[src/rtl/oam_dma_pkg.sv]
// Shared types and constants for the OAM DMA controller.
package oam_dma_pkg;

   typedef enum logic [1:0] {
      IDLE   = 2'd0,
      START  = 2'd1,
      ACTIVE = 2'd2
   } oam_dma_state_e;

   localparam logic [15:0] DMA_REG_ADDR = 16'hFF46;
   localparam int unsigned OAM_LEN      = 160;
   localparam logic [15:0] HIGH_BASE    = 16'hFF00;
   localparam logic [7:0]  ECHO_BASE    = 8'hE0;
   localparam logic [7:0]  LAST_INDEX   = 8'(OAM_LEN - 1);

   // Source pages in echo RAM (E0..FF) alias work RAM 0x2000 lower.
   function automatic logic [7:0] echo_wrap(input logic [7:0] src);
      return (src >= ECHO_BASE) ? (src - 8'h20) : src;
   endfunction

endpackage

[src/rtl/oam_dma.sv]
// OAM DMA controller: owns FF46, copies 160 bytes into OAM and gates the
// CPU off the external bus while a copy is running.
module oam_dma
   import oam_dma_pkg::*;
(
   input  logic        clk,
   input  logic        reset,
   input  logic [1:0]  t_cycle,
   input  logic [15:0] cpu_addr,
   input  logic        cpu_enable,
   input  logic        cpu_write,
   input  logic [7:0]  cpu_data_out,
   output logic [7:0]  cpu_data_in,
   output logic [15:0] bus_addr,
   output logic        bus_enable,
   output logic        bus_write,
   output logic [7:0]  bus_data_out,
   input  logic [7:0]  bus_data_in,
   output logic [7:0]  oam_addr,
   output logic        oam_write,
   output logic [7:0]  oam_data,
   output logic        dma_active
);

   oam_dma_state_e state, state_n;
   logic [7:0] index, index_n;
   logic [7:0] src_reg, src_n;
   // Source page used by the running copy; differs from src_reg only
   // between a restart write and the end of the restart delay M-cycle.
   logic [7:0] cur_src, cur_src_n;
   logic       restart_pend, restart_pend_n;

   logic commit;
   logic ff46_sel;
   logic ff46_wr;
   logic last;

   assign commit   = (t_cycle == 2'd3);
   assign ff46_sel = (cpu_addr == DMA_REG_ADDR);
   assign ff46_wr  = commit & cpu_enable & cpu_write & ff46_sel;
   assign last     = (index == LAST_INDEX);

   assign dma_active = (state == ACTIVE);

   // State and transfer registers, committed at the M-cycle boundary.
   always_ff @(posedge clk) begin
      if (!reset) begin
         state        <= IDLE;
         index        <= '0;
         src_reg      <= 8'hFF;
         cur_src      <= 8'hFF;
         restart_pend <= 1'b0;
      end else begin
         state        <= state_n;
         index        <= index_n;
         src_reg      <= src_n;
         cur_src      <= cur_src_n;
         restart_pend <= restart_pend_n;
      end
   end

   // Next-state logic: transitions and index steps only at t_cycle==3.
   always_comb begin
      state_n        = state;
      index_n        = index;
      src_n          = src_reg;
      cur_src_n      = cur_src;
      restart_pend_n = restart_pend;

      if (ff46_wr) begin
         src_n = cpu_data_out;
      end

      if (commit) begin
         unique case (state)
            IDLE: begin
               index_n = '0;
               if (ff46_wr) begin
                  state_n = START;
               end
            end
            START: begin
               // A repeated write keeps us in Start for another M-cycle.
               if (!ff46_wr) begin
                  state_n   = ACTIVE;
                  index_n   = '0;
                  cur_src_n = src_reg;
               end
            end
            ACTIVE: begin
               if (restart_pend) begin
                  // Restart delay M-cycle: one byte copied from the old
                  // source, then the fresh copy begins at index 0.
                  if (ff46_wr) begin
                     if (last) begin
                        state_n        = START;
                        restart_pend_n = 1'b0;
                     end else begin
                        index_n = index + 8'd1;
                     end
                  end else begin
                     index_n        = '0;
                     cur_src_n      = src_reg;
                     restart_pend_n = 1'b0;
                  end
               end else if (ff46_wr) begin
                  // No byte 160 exists, so a restart on the final byte
                  // falls back to an ordinary Start delay.
                  if (last) begin
                     state_n = START;
                  end else begin
                     restart_pend_n = 1'b1;
                     index_n        = index + 8'd1;
                  end
               end else if (last) begin
                  state_n = IDLE;
                  index_n = '0;
               end else begin
                  index_n = index + 8'd1;
               end
            end
            default: begin
               state_n        = IDLE;
               index_n        = '0;
               restart_pend_n = 1'b0;
            end
         endcase
      end
   end

   // Bus ownership mux, CPU gating and OAM write strobe.
   always_comb begin
      bus_addr     = cpu_addr;
      bus_enable   = cpu_enable;
      bus_write    = cpu_write;
      bus_data_out = cpu_data_out;
      cpu_data_in  = bus_data_in;
      oam_write    = 1'b0;
      oam_addr     = index;
      oam_data     = bus_data_in;

      if (state == ACTIVE) begin
         bus_addr   = {echo_wrap(cur_src), index};
         bus_enable = 1'b1;
         bus_write  = 1'b0;
         if (cpu_addr < HIGH_BASE) begin
            cpu_data_in = 8'hFF;
         end
         oam_write = commit & reset;
      end

      if (ff46_sel) begin
         cpu_data_in = src_reg;
         if (state != ACTIVE) begin
            bus_enable = 1'b0;
            bus_write  = 1'b0;
         end
      end
   end

endmodule

[config.mk]
export PLATFORM = ihp-sg13g2
export DESIGN_NAME = oam_dma
export DESIGN_NICKNAME = d
export VERILOG_FILES = /design/src/rtl/oam_dma_pkg.sv /design/src/rtl/oam_dma.sv
export SDC_FILE = /design/constraint.sdc
export NUM_CORES = 1
export LEC_CHECK = 0
export ABC_CLOCK_PERIOD_IN_PS = 2850
export BUFFER_PORTS_ARGS = -buffer_cell sg13g2_buf_2
export CELL_PAD_IN_SITES_DETAIL_PLACEMENT = 0
export CELL_PAD_IN_SITES_GLOBAL_PLACEMENT = 2
export CORE_UTILIZATION = 31
export DETAILED_ROUTE_END_ITERATION = 8
export PLACE_DENSITY = 0.95
export RECOVER_POWER = 50
export SETUP_SLACK_MARGIN = 0.02
export SLEW_MARGIN = 30
export SYNTH_ARGS = -nofsm -noshare
export SYNTH_HDL_FRONTEND = slang
export SYNTH_SLANG_ARGS = --single-unit
export TNS_END_PERCENT = 30
[constraint.sdc]
create_clock -name clk -period 2.85 [get_ports clk]
set_input_delay 0.57 -clock clk [delete_from_list [all_inputs] [get_ports clk]]
set_output_delay 0.57 -clock clk [all_outputs]
set_load 0.005 [all_outputs]
==> results.txt, run 1 <==
Ports: 90
DIE AREA: 0.0188 mm^2
ANT cells: 0
Initial Util: 32.3%
CTS clk-pin slew, worst paths: 0.04 ns
Worst EP required: 2.28 ns
layout overhead on the synthesized area: 28.0%
power per cell area: 167 mW/mm^2
Routability Congestion: 0.513
crit path cell chain: buf_1, nor2b_1, nand4_1, nor2_1, a21oi_1, a22oi_1, buf_2
run status: complete, no violations
WL per Instance: 22.9 um
final setup violating endpoints: 0
cell taking the most area after synthesis: dfrbpq_1
post-route cell area: 0.00414 mm^2
Seq cells post-synth: 27
slew margin rel.: 75.7%
FP Rows: 26
most frequent cells in the layout: buf_2 (59), buf_1 (40), inv_1 (29), nand2_1 (29)
unrepaired setup endpoints after global routing: no
Peak VDD IR: 0.00307 V
maxcap violations: 0
vias: 1760
P_leak: 375 nW
peak fanout along the critical path: 8
max-fanout violation count: 0
DIE WIDTH: 137 um
top layer in use: Metal4
final worst slack: 0.588 ns
Placed Area: 0.00412 mm^2
gr usage total: 5.56%
vias in the first global route: 1898
DRT iter0 DRCs: 89
Cell Area, Synth: 0.00323 mm^2
H-tree levels: 2
Final Skew: 0.00562 ns
commonest non-fill, non-tap cell in the layout: buf_2
root buffer cell: buf_4
area share of the largest cell type after synthesis: 41.0%
post-synthesis cell type count: 25
global-route wire length before repair: 12000 um
Overflow after GRT: 0
top cells by area, synth: dfrbpq_1 (41%), mux2_1 (10%), nand2_1 (6.5%), buf_1 (5.4%), o21ai_1 (5.1%)
hold bufs inserted after CTS: 0
layout cell share with drive strength beyond 1: 19.4%
Buffers on Ports: 89
worst-path cell with the longest stage delay: nor2_1
Slew @ Worst Pin: 0.610 ns
Clk Latency, worst-skew pair: 0.20 ns
Crit path buffers/inverters: 2
post-detail-place hpwl: 6590 um
DRC: 0
Core Region: 0.0100 mm^2
post-route clock period utilization: 79.4%
dpl ws: 0.586 ns
fmax: 442 MHz
drt pass-1 iters: 4
crit path DAT: 1.69 ns
crit path kind: primary input to output port
Metal2 WL: 4550 um
fin cells: 340
max incr delay on CP: 0.24 ns
height of the die: 137 um
DR WL Metal3: 3160 um
post-route setup TNS: 0 ns
PnR Total Power: 0.691 mW
Worst Setup End Kind: output port
Num Clock Sinks: 27
Hold Violations, Final: 0
type of the worst min-delay path: flop to flop
net count reported at finish: 379
CTS tree: built
startpoint type of the worst setup path: primary input
Synth Instances: 233
Tapcell Cnt: 0
initial antenna violation count: 0
Final Hold Slack: 0.336 ns
placed instance count: 334
Routed Antenna Nets: 0
number of buffers created by CTS: 5
count of pins over their slew limit: 0
Metal4 WL: 60 um
fin util: 41.3%
Synth Warn #: 1
Gates resized, CTS repair: 0
Post-CTS Setup Bufs: 0
Mean Syn Cell Area: 13.9 um^2
critical path's top delay family: simple AND/OR/NAND/NOR gates
pin count of the biggest net entering global routing: 9
Final min period: 2.26 ns
Seq/Total Area, Yosys: 41.0%
DR vias/cell: 5.18
Final Routed Wirelength: 7770 um
clk buf depth: 2
==> power breakdown <==
part           internal, mW  switching [mW]
sequential            0.478     0.000000170
clock                0.0660          0.0801
combinational        0.0337          0.0330
total                 0.578           0.113
==> synthesized netlist by cell type <==
cell type	count
or2_1	3
nor3_1	4
a21oi_2	1
xor2_1	2
tiehi	1
a221oi_1	1
nand2_1	29
or4_1	3
nand4_1	5
or3_1	1
and2_1	2
inv_1	27
mux2_1	18
inv_2	1
nor2_1	14
a22oi_1	15
buf_1	24
nor2b_1	4
a21oi_1	8
o21ai_1	18
nand3_1	11
nand2b_1	12
nor4_2	1
dfrbpq_1	27
nor3_2	1
==> logic make-up after synthesis <==
group	share of synthesized area, %
buffers and inverters	10.2
other	0.225
muxes	10.1
AOI/OAI and AO/OA	13.2
and+or+nand+nor	24.4
xor gates and xnor gates	0.899
DFF	41.0
==> routing by layer <==
| metal | vias to the layer above | GRT usage, % |
|---|---|---|
| Metal1 | 980 | - |
| Metal2 | 766 | 14.4 |
| Metal3 | 14 | 8.52 |
| Metal4 | 0 | 0 |
| Metal5 | - | 0 |
==> worst reg2reg max path, delay by kind of cell, from the launching register on <==
family,cells,stage delay [ns]
simple gates,3,0.62
flops,1,0.23
buf+inv,1,0.21
compound gates,1,0.12
mux,1,0.24
==> layout make-up <==
cell class / count / area (um^2)
tie cells: 27 / 196
repair buffers: 99 / 826
multi-input cells: 153 / 1560
inverters: 28 / 152
fillers: 680 / 5870
clock buffers: 5 / 72.6
flip-flops and latches: 27 / 1320
clock inverters: 1 / 5.44
==> path summary, 6_finish.rpt <==
kind / startpoint / to / slack [ns] / cells past startpoint
setup / recovery: cpu_addr[6] / cpu_data_in[3] / 0.59 / 7
hold / removal: src_reg[1] / src_reg[1] / 0.34 / 2
setup reg to reg: state[1] / cur_src[0] / 1.33 / 6
hold reg to reg: src_reg[1] / src_reg[1] / 0.34 / 2
Power figures use the tool's default switching activity.
==> run 2: changes to the inputs <==
ABC_CLOCK_PERIOD_IN_PS = 2200   (was 2850)
CORE_UTILIZATION = 28   (was 31)
PLACE_DENSITY = 0.91   (was 0.95)
clock period = 2.2 ns   (was 2.85 ns; I/O delays follow)
==> results.txt, run 2 (synthesis results as in run 1) <==
run status: complete, no violations
post-route clock period utilization: 91.5%
peak fanout along the critical path: 8 (unchanged)
count of pins over their slew limit: 0 (unchanged)
slew margin rel.: 83.1% (+7.4 points)
DRT iter0 DRCs: 75 (-16%)
Ports: 90 (unchanged)
footprint of the multi-input gates: 0.00156 mm^2 (unchanged)
startpoint type of the worst setup path: primary input
Gates resized, CTS repair: 0 (unchanged)
post-detail-place hpwl: 6730 um (+2.1%)
global-route wire length before repair: 11900 um (-0.54%)
Worst EP required: 1.76 ns (-0.52 ns)
Hold Violations, Final: 0 (unchanged)
vias in the first global route: 1819 (-4.2%)
Slew @ Worst Pin: 0.425 ns (-0.185 ns)
fillers: 780 (+15%)
Core Region: 0.0113 mm^2 (+13%)
WL per Instance: 22.9 um (+0.14%)
layout cell share with drive strength beyond 1: 19.9% (+0.47 points)
maxcap violations: 0 (unchanged)
DIE AREA: 0.0203 mm^2 (+7.9%)
most frequent cells in the layout: buf_2 (61), buf_1 (40), inv_1 (29), nand2_1 (29)
Routed Antenna Nets: 0 (unchanged)
switching share of power: 16.2% (-0.12 points)
crit path kind: primary input to output port
CTS tree: built
fin cells: 342 (+0.59%)
final setup violating endpoints: 0 (unchanged)
H-tree levels: 2 (unchanged)
number of buffers created by CTS: 5 (unchanged)
Pint: 0.748 mW (+30%)
FP Rows: 28 (+7.7%)
sw power: 0.145 mW (+28%)
Routability Congestion: 0.483 (-6.0%)
post-route setup TNS: 0 ns (unchanged)
clk buf depth: 2 (unchanged)
commonest non-fill, non-tap cell in the layout: buf_2
DR vias/cell: 5.04 (-2.6%)
gr usage total: 5.22% (-0.33 points)
type of the worst min-delay path: flop to flop
power per cell area: 215 mW/mm^2 (+29%)
DRC: 0 (unchanged)
layout overhead on the synthesized area: 28.6%
pin count of the biggest net entering global routing: 9 (unchanged)
DIE WIDTH: 142 um (+3.9%)
power share of the clock group: 21.1% (about the same)
Overflow after GRT: 0 (unchanged)
max-fanout violation count: 0 (unchanged)
Buffers on Ports: 89 (unchanged)
hold bufs inserted after CTS: 0 (unchanged)
Flop pwr share: 69.2% (about the same)
Comb pwr share: 9.7% (about the same)
CTS clk-pin slew, worst paths: 0.05 ns (about the same)
root buffer cell: buf_4
vias: 1725 (-2.0%)
Worst Setup End Kind: output port
crit path DAT: 1.57 ns (-0.12 ns)
Num Clock Sinks: 27 (unchanged)
initial antenna violation count: 0 (unchanged)
Peak VDD IR: 0.00163 V (-47%)
Final Routed Wirelength: 7830 um (+0.73%)
Tapcell Cnt: 0 (unchanged)
Initial Util: 28.5% (-3.8 points)
Final Skew: 0.00602 ns (+0.000392 ns)
placed instance count: 336 (+0.60%)
height of the die: 142 um (+3.9%)
drt pass-1 iters: 4 (unchanged)
Reg area: 0.00132 mm^2 (unchanged)
Clk Latency, worst-skew pair: 0.20 ns (about the same)
P_leak: 458 nW (+22%)
fmax: 497 MHz
unrepaired setup endpoints after global routing: no
Post-CTS Setup Bufs: 0 (unchanged)
ANT cells: 0 (unchanged)
net count reported at finish: 381 (+0.53%)
Final min period: 2.01 ns
run 2: cell types whose count changed in the layout (fill, tap and decap cells not counted):
cell,delta
buf_2,+2
run 2: worst paths after layout:
| kind | from | end | slack (ns) | cells after the start |
|---|---|---|---|---|
| setup / recovery | cpu_addr[11] | cpu_data_in[6] | 0.19 | 7 |
| hold / removal | src_reg[0] | src_reg[0] | 0.34 | 2 |
| setup reg to reg | state[1] | cur_src[1] | 0.69 | 6 |
| hold reg to reg | src_reg[0] | src_reg[0] | 0.34 | 2 |
run 2: cell type report:
cell class              instances  share of cell area [%]
multi-input cells             153                    37.6
flip-flops and latches         27                    31.8
repair buffers                101                    20.3
tie cells                      27                    4.72
inverters                      28                    3.67
clock buffers                   5                    1.75
clock inverters                 1                   0.131
run 2: per-layer routing:
layer | vias up | wire (um) | global-route usage (%)
Metal1 | 977 | - | -
Metal2 | 733 | 4730 | 14.0
Metal3 | 15 | 3040 | 7.59
Metal4 | 0 | 59 | 0
Metal5 | - | 0 | 0
run 2: through the flow:
stage	worst slack [ns]	utilization (%)	cell area [um^2]	total power [mW]	hold WS (ns)
after detailed placement	0.183	36.5	4140	0.719	0.321
final	0.187	36.7	4150	0.894	0.335
after floorplan	0.641	-	3420	0.664	0.300
after global routing	0.0634	36.7	4150	0.924	0.360
after global placement	0.264	36.5	4140	0.718	0.315
after CTS	0.179	37.2	4220	0.908	0.334
run 2: power groups by stage:
stage                     Combinational (mW)  Clock [mW]  Sequential (mW)
after floorplan                       0.0364           0            0.627
after detailed placement              0.0913           0            0.627
final                                 0.0863       0.189            0.619
after CTS                             0.0915       0.198            0.618
after global placement                0.0909           0            0.627
after global routing                  0.0968       0.210            0.618
run 2: critical path: stages:
cell,delay (ns)
buf_2,0.06
nand4_1,0.19
or2_1,0.18
nor2_1,0.21
a21oi_1,0.22
a22oi_1,0.16
buf_2,0.11
==> run 3: changes to the inputs <==
HOLD_SLACK_MARGIN = 0.1   (was unset)
REMOVE_ABC_BUFFERS = 1   (was unset)
==> results.txt, run 3 (synthesis results as in run 1) <==
run status: complete, no violations
Worst EP required: 1.76 ns (about the same)
most frequent cells in the layout: buf_2 (61), buf_1 (41), inv_1 (29), nand2_1 (29)
FP Rows: 28 (unchanged)
CTS tree: built
Num Clock Sinks: 27 (unchanged)
Worst Setup End Kind: output port
Gates resized, CTS repair: 0 (unchanged)
Routability Congestion: 0.540 (+12%)
fin cells: 343 (+0.29%)
max-fanout violation count: 0 (unchanged)
Ports: 90 (unchanged)
crit path kind: flop to output port
number of buffers created by CTS: 5 (unchanged)
peak fanout along the critical path: 8 (unchanged)
Initial Util: 28.5% (unchanged)
initial antenna violation count: 0 (unchanged)
CTS clk-pin slew, worst paths: 0.05 ns (about the same)
post-detail-place hpwl: 6770 um (+0.60%)
global-route wire length before repair: 12300 um (+3.2%)
register-to-register setup slack: 0.57 ns (-0.12 ns)
layout cell share with drive strength beyond 1: 19.8% (-0.058 points)
DIE AREA: 0.0203 mm^2 (unchanged)
P_leak: 457 nW (-0.33%)
Clk Latency, worst-skew pair: 0.19 ns (about the same)
fillers: 782 (+0.26%)
placed instance count: 336 (unchanged)
count of pins over their slew limit: 0 (unchanged)
Final Hold Slack: 0.330 ns (-0.00525 ns)
GR Layer Usage Metal2: 13.0% (-1.0 points)
crit path DAT: 1.50 ns (-0.07 ns)
routing usage on Metal3: 9.16% (+1.6 points)
vias: 1802 (+4.5%)
root buffer cell: buf_4
post-route setup TNS: 0 ns (unchanged)
power per cell area: 215 mW/mm^2 (-0.33%)
DRT iter0 DRCs: 71 (-5.3%)
WL per Instance: 23.5 um (+2.8%)
pin count of the biggest net entering global routing: 9 (unchanged)
commonest non-fill, non-tap cell in the layout: buf_2
height of the die: 142 um (unchanged)
DIE WIDTH: 142 um (unchanged)
Final Skew: 0.00201 ns (-0.00401 ns)
Final Routed Wirelength: 8070 um (+3.1%)
slew margin rel.: 81.5% (-1.6 points)
Most Crowded Layer GR: Metal2
unrepaired setup endpoints after global routing: no
DRC: 0 (unchanged)
Tapcell Cnt: 0 (unchanged)
clk buf depth: 2 (unchanged)
net count reported at finish: 382 (+0.26%)
Peak VDD IR: 0.00578 V (+260%)
reg2reg end: cur_src[6]
Slew @ Worst Pin: 0.465 ns (+0.0404 ns)
Hold Violations, Final: 0 (unchanged)
Core Region: 0.0113 mm^2 (unchanged)
type of the worst min-delay path: flop to flop
DR vias/cell: 5.25 (+4.2%)
post-route clock period utilization: 88.2% (-3.3 points)
GRT Metal4 Usage: 0% (unchanged)
final setup violating endpoints: 0 (unchanged)
gr usage total: 5.44% (+0.22 points)
maxcap violations: 0 (unchanged)
drt pass-1 iters: 4 (unchanged)
Final min period: 1.94 ns (-0.0723 ns)
startpoint type of the worst setup path: flop
hold path cells: 2 (unchanged)
Overflow after GRT: 0 (unchanged)
layout overhead on the synthesized area: 28.8%
Buffers on Ports: 89 (unchanged)
r2r startpoint: state[1]
Hold Crit Start: src_reg[5]
worst reg-to-reg path cell count: 6 (unchanged)
WHS Endpoint: src_reg[5]
Routed Antenna Nets: 0 (unchanged)
H-tree levels: 2 (unchanged)
fmax: 515 MHz (+3.7%)
ANT cells: 0 (unchanged)
vias in the first global route: 1886 (+3.7%)
==> run 3: worst max-delay path: stages, from the launching register on <==
cell,delay [ns]
dfrbpq_1,0.23
nand2b_1,0.24
inv_1,0.25
a21oi_1,0.32
a22oi_1,0.16
buf_2,0.11
==> run 3: worst max path at each step <==
stage               cells past startpoint        start             end  slack, ns
global placement                        7  cpu_addr[1]  cpu_data_in[3]       0.20
detailed placement                      7  cpu_addr[1]  cpu_data_in[0]       0.14
global route                            5     state[1]  cpu_data_in[7]       0.09
floorplan                               5  cpu_addr[2]  cpu_data_in[0]       0.39
CTS                                     7  cpu_addr[1]  cpu_data_in[0]       0.14
finish                                  5     state[1]  cpu_data_in[0]       0.26
==> run 3: timing repair <==
action	4_1_cts	5_1_grt
endpoints found under the setup margin	0	6
hold buffers	0	0
setup buffers	0	1
==> run 3: routing by layer <==
metal,up-vias,routed length [um]
Metal5,-,0
Metal4,0,178
Metal3,28,3740
Metal2,787,4150
Metal1,987,-
==> run 3: power by group <==
| part | internal (mW) | switching (mW) |
|---|---|---|
| Clock | 0.0854 | 0.101 |
| Sequential | 0.619 | 0.000000196 |
| Combinational | 0.0439 | 0.0430 |
==> run 3: cell type report <==
| cell class | count | area [um^2] | share of cell area [%] |
|---|---|---|---|
| multi-input combinational | 153 | 1560 | 37.5 |
| sequential | 27 | 1320 | 31.8 |
| timing repair buffer | 102 | 851 | 20.5 |
| tie | 27 | 196 | 4.71 |
| inverter | 28 | 152 | 3.66 |
| clock buffer | 5 | 72.6 | 1.74 |
| clock inverter | 1 | 5.44 | 0.131 |
==> run 3: per-stage QoR <==
| stage | setup slack (ns) | instance area [um^2] | power (mW) | util, % |
|---|---|---|---|---|
| 2_1_floorplan | 0.391 | 3240 | 0.654 | - |
| 3_3_place_gp | 0.202 | 4140 | 0.719 | 36.5 |
| 3_5_place_dp | 0.143 | 4140 | 0.719 | 36.5 |
| 4_1_cts | 0.137 | 4220 | 0.906 | 37.2 |
| 5_1_grt | 0.0896 | 4160 | 0.926 | 36.7 |
| 6_report | 0.259 | 4160 | 0.893 | 36.7 |
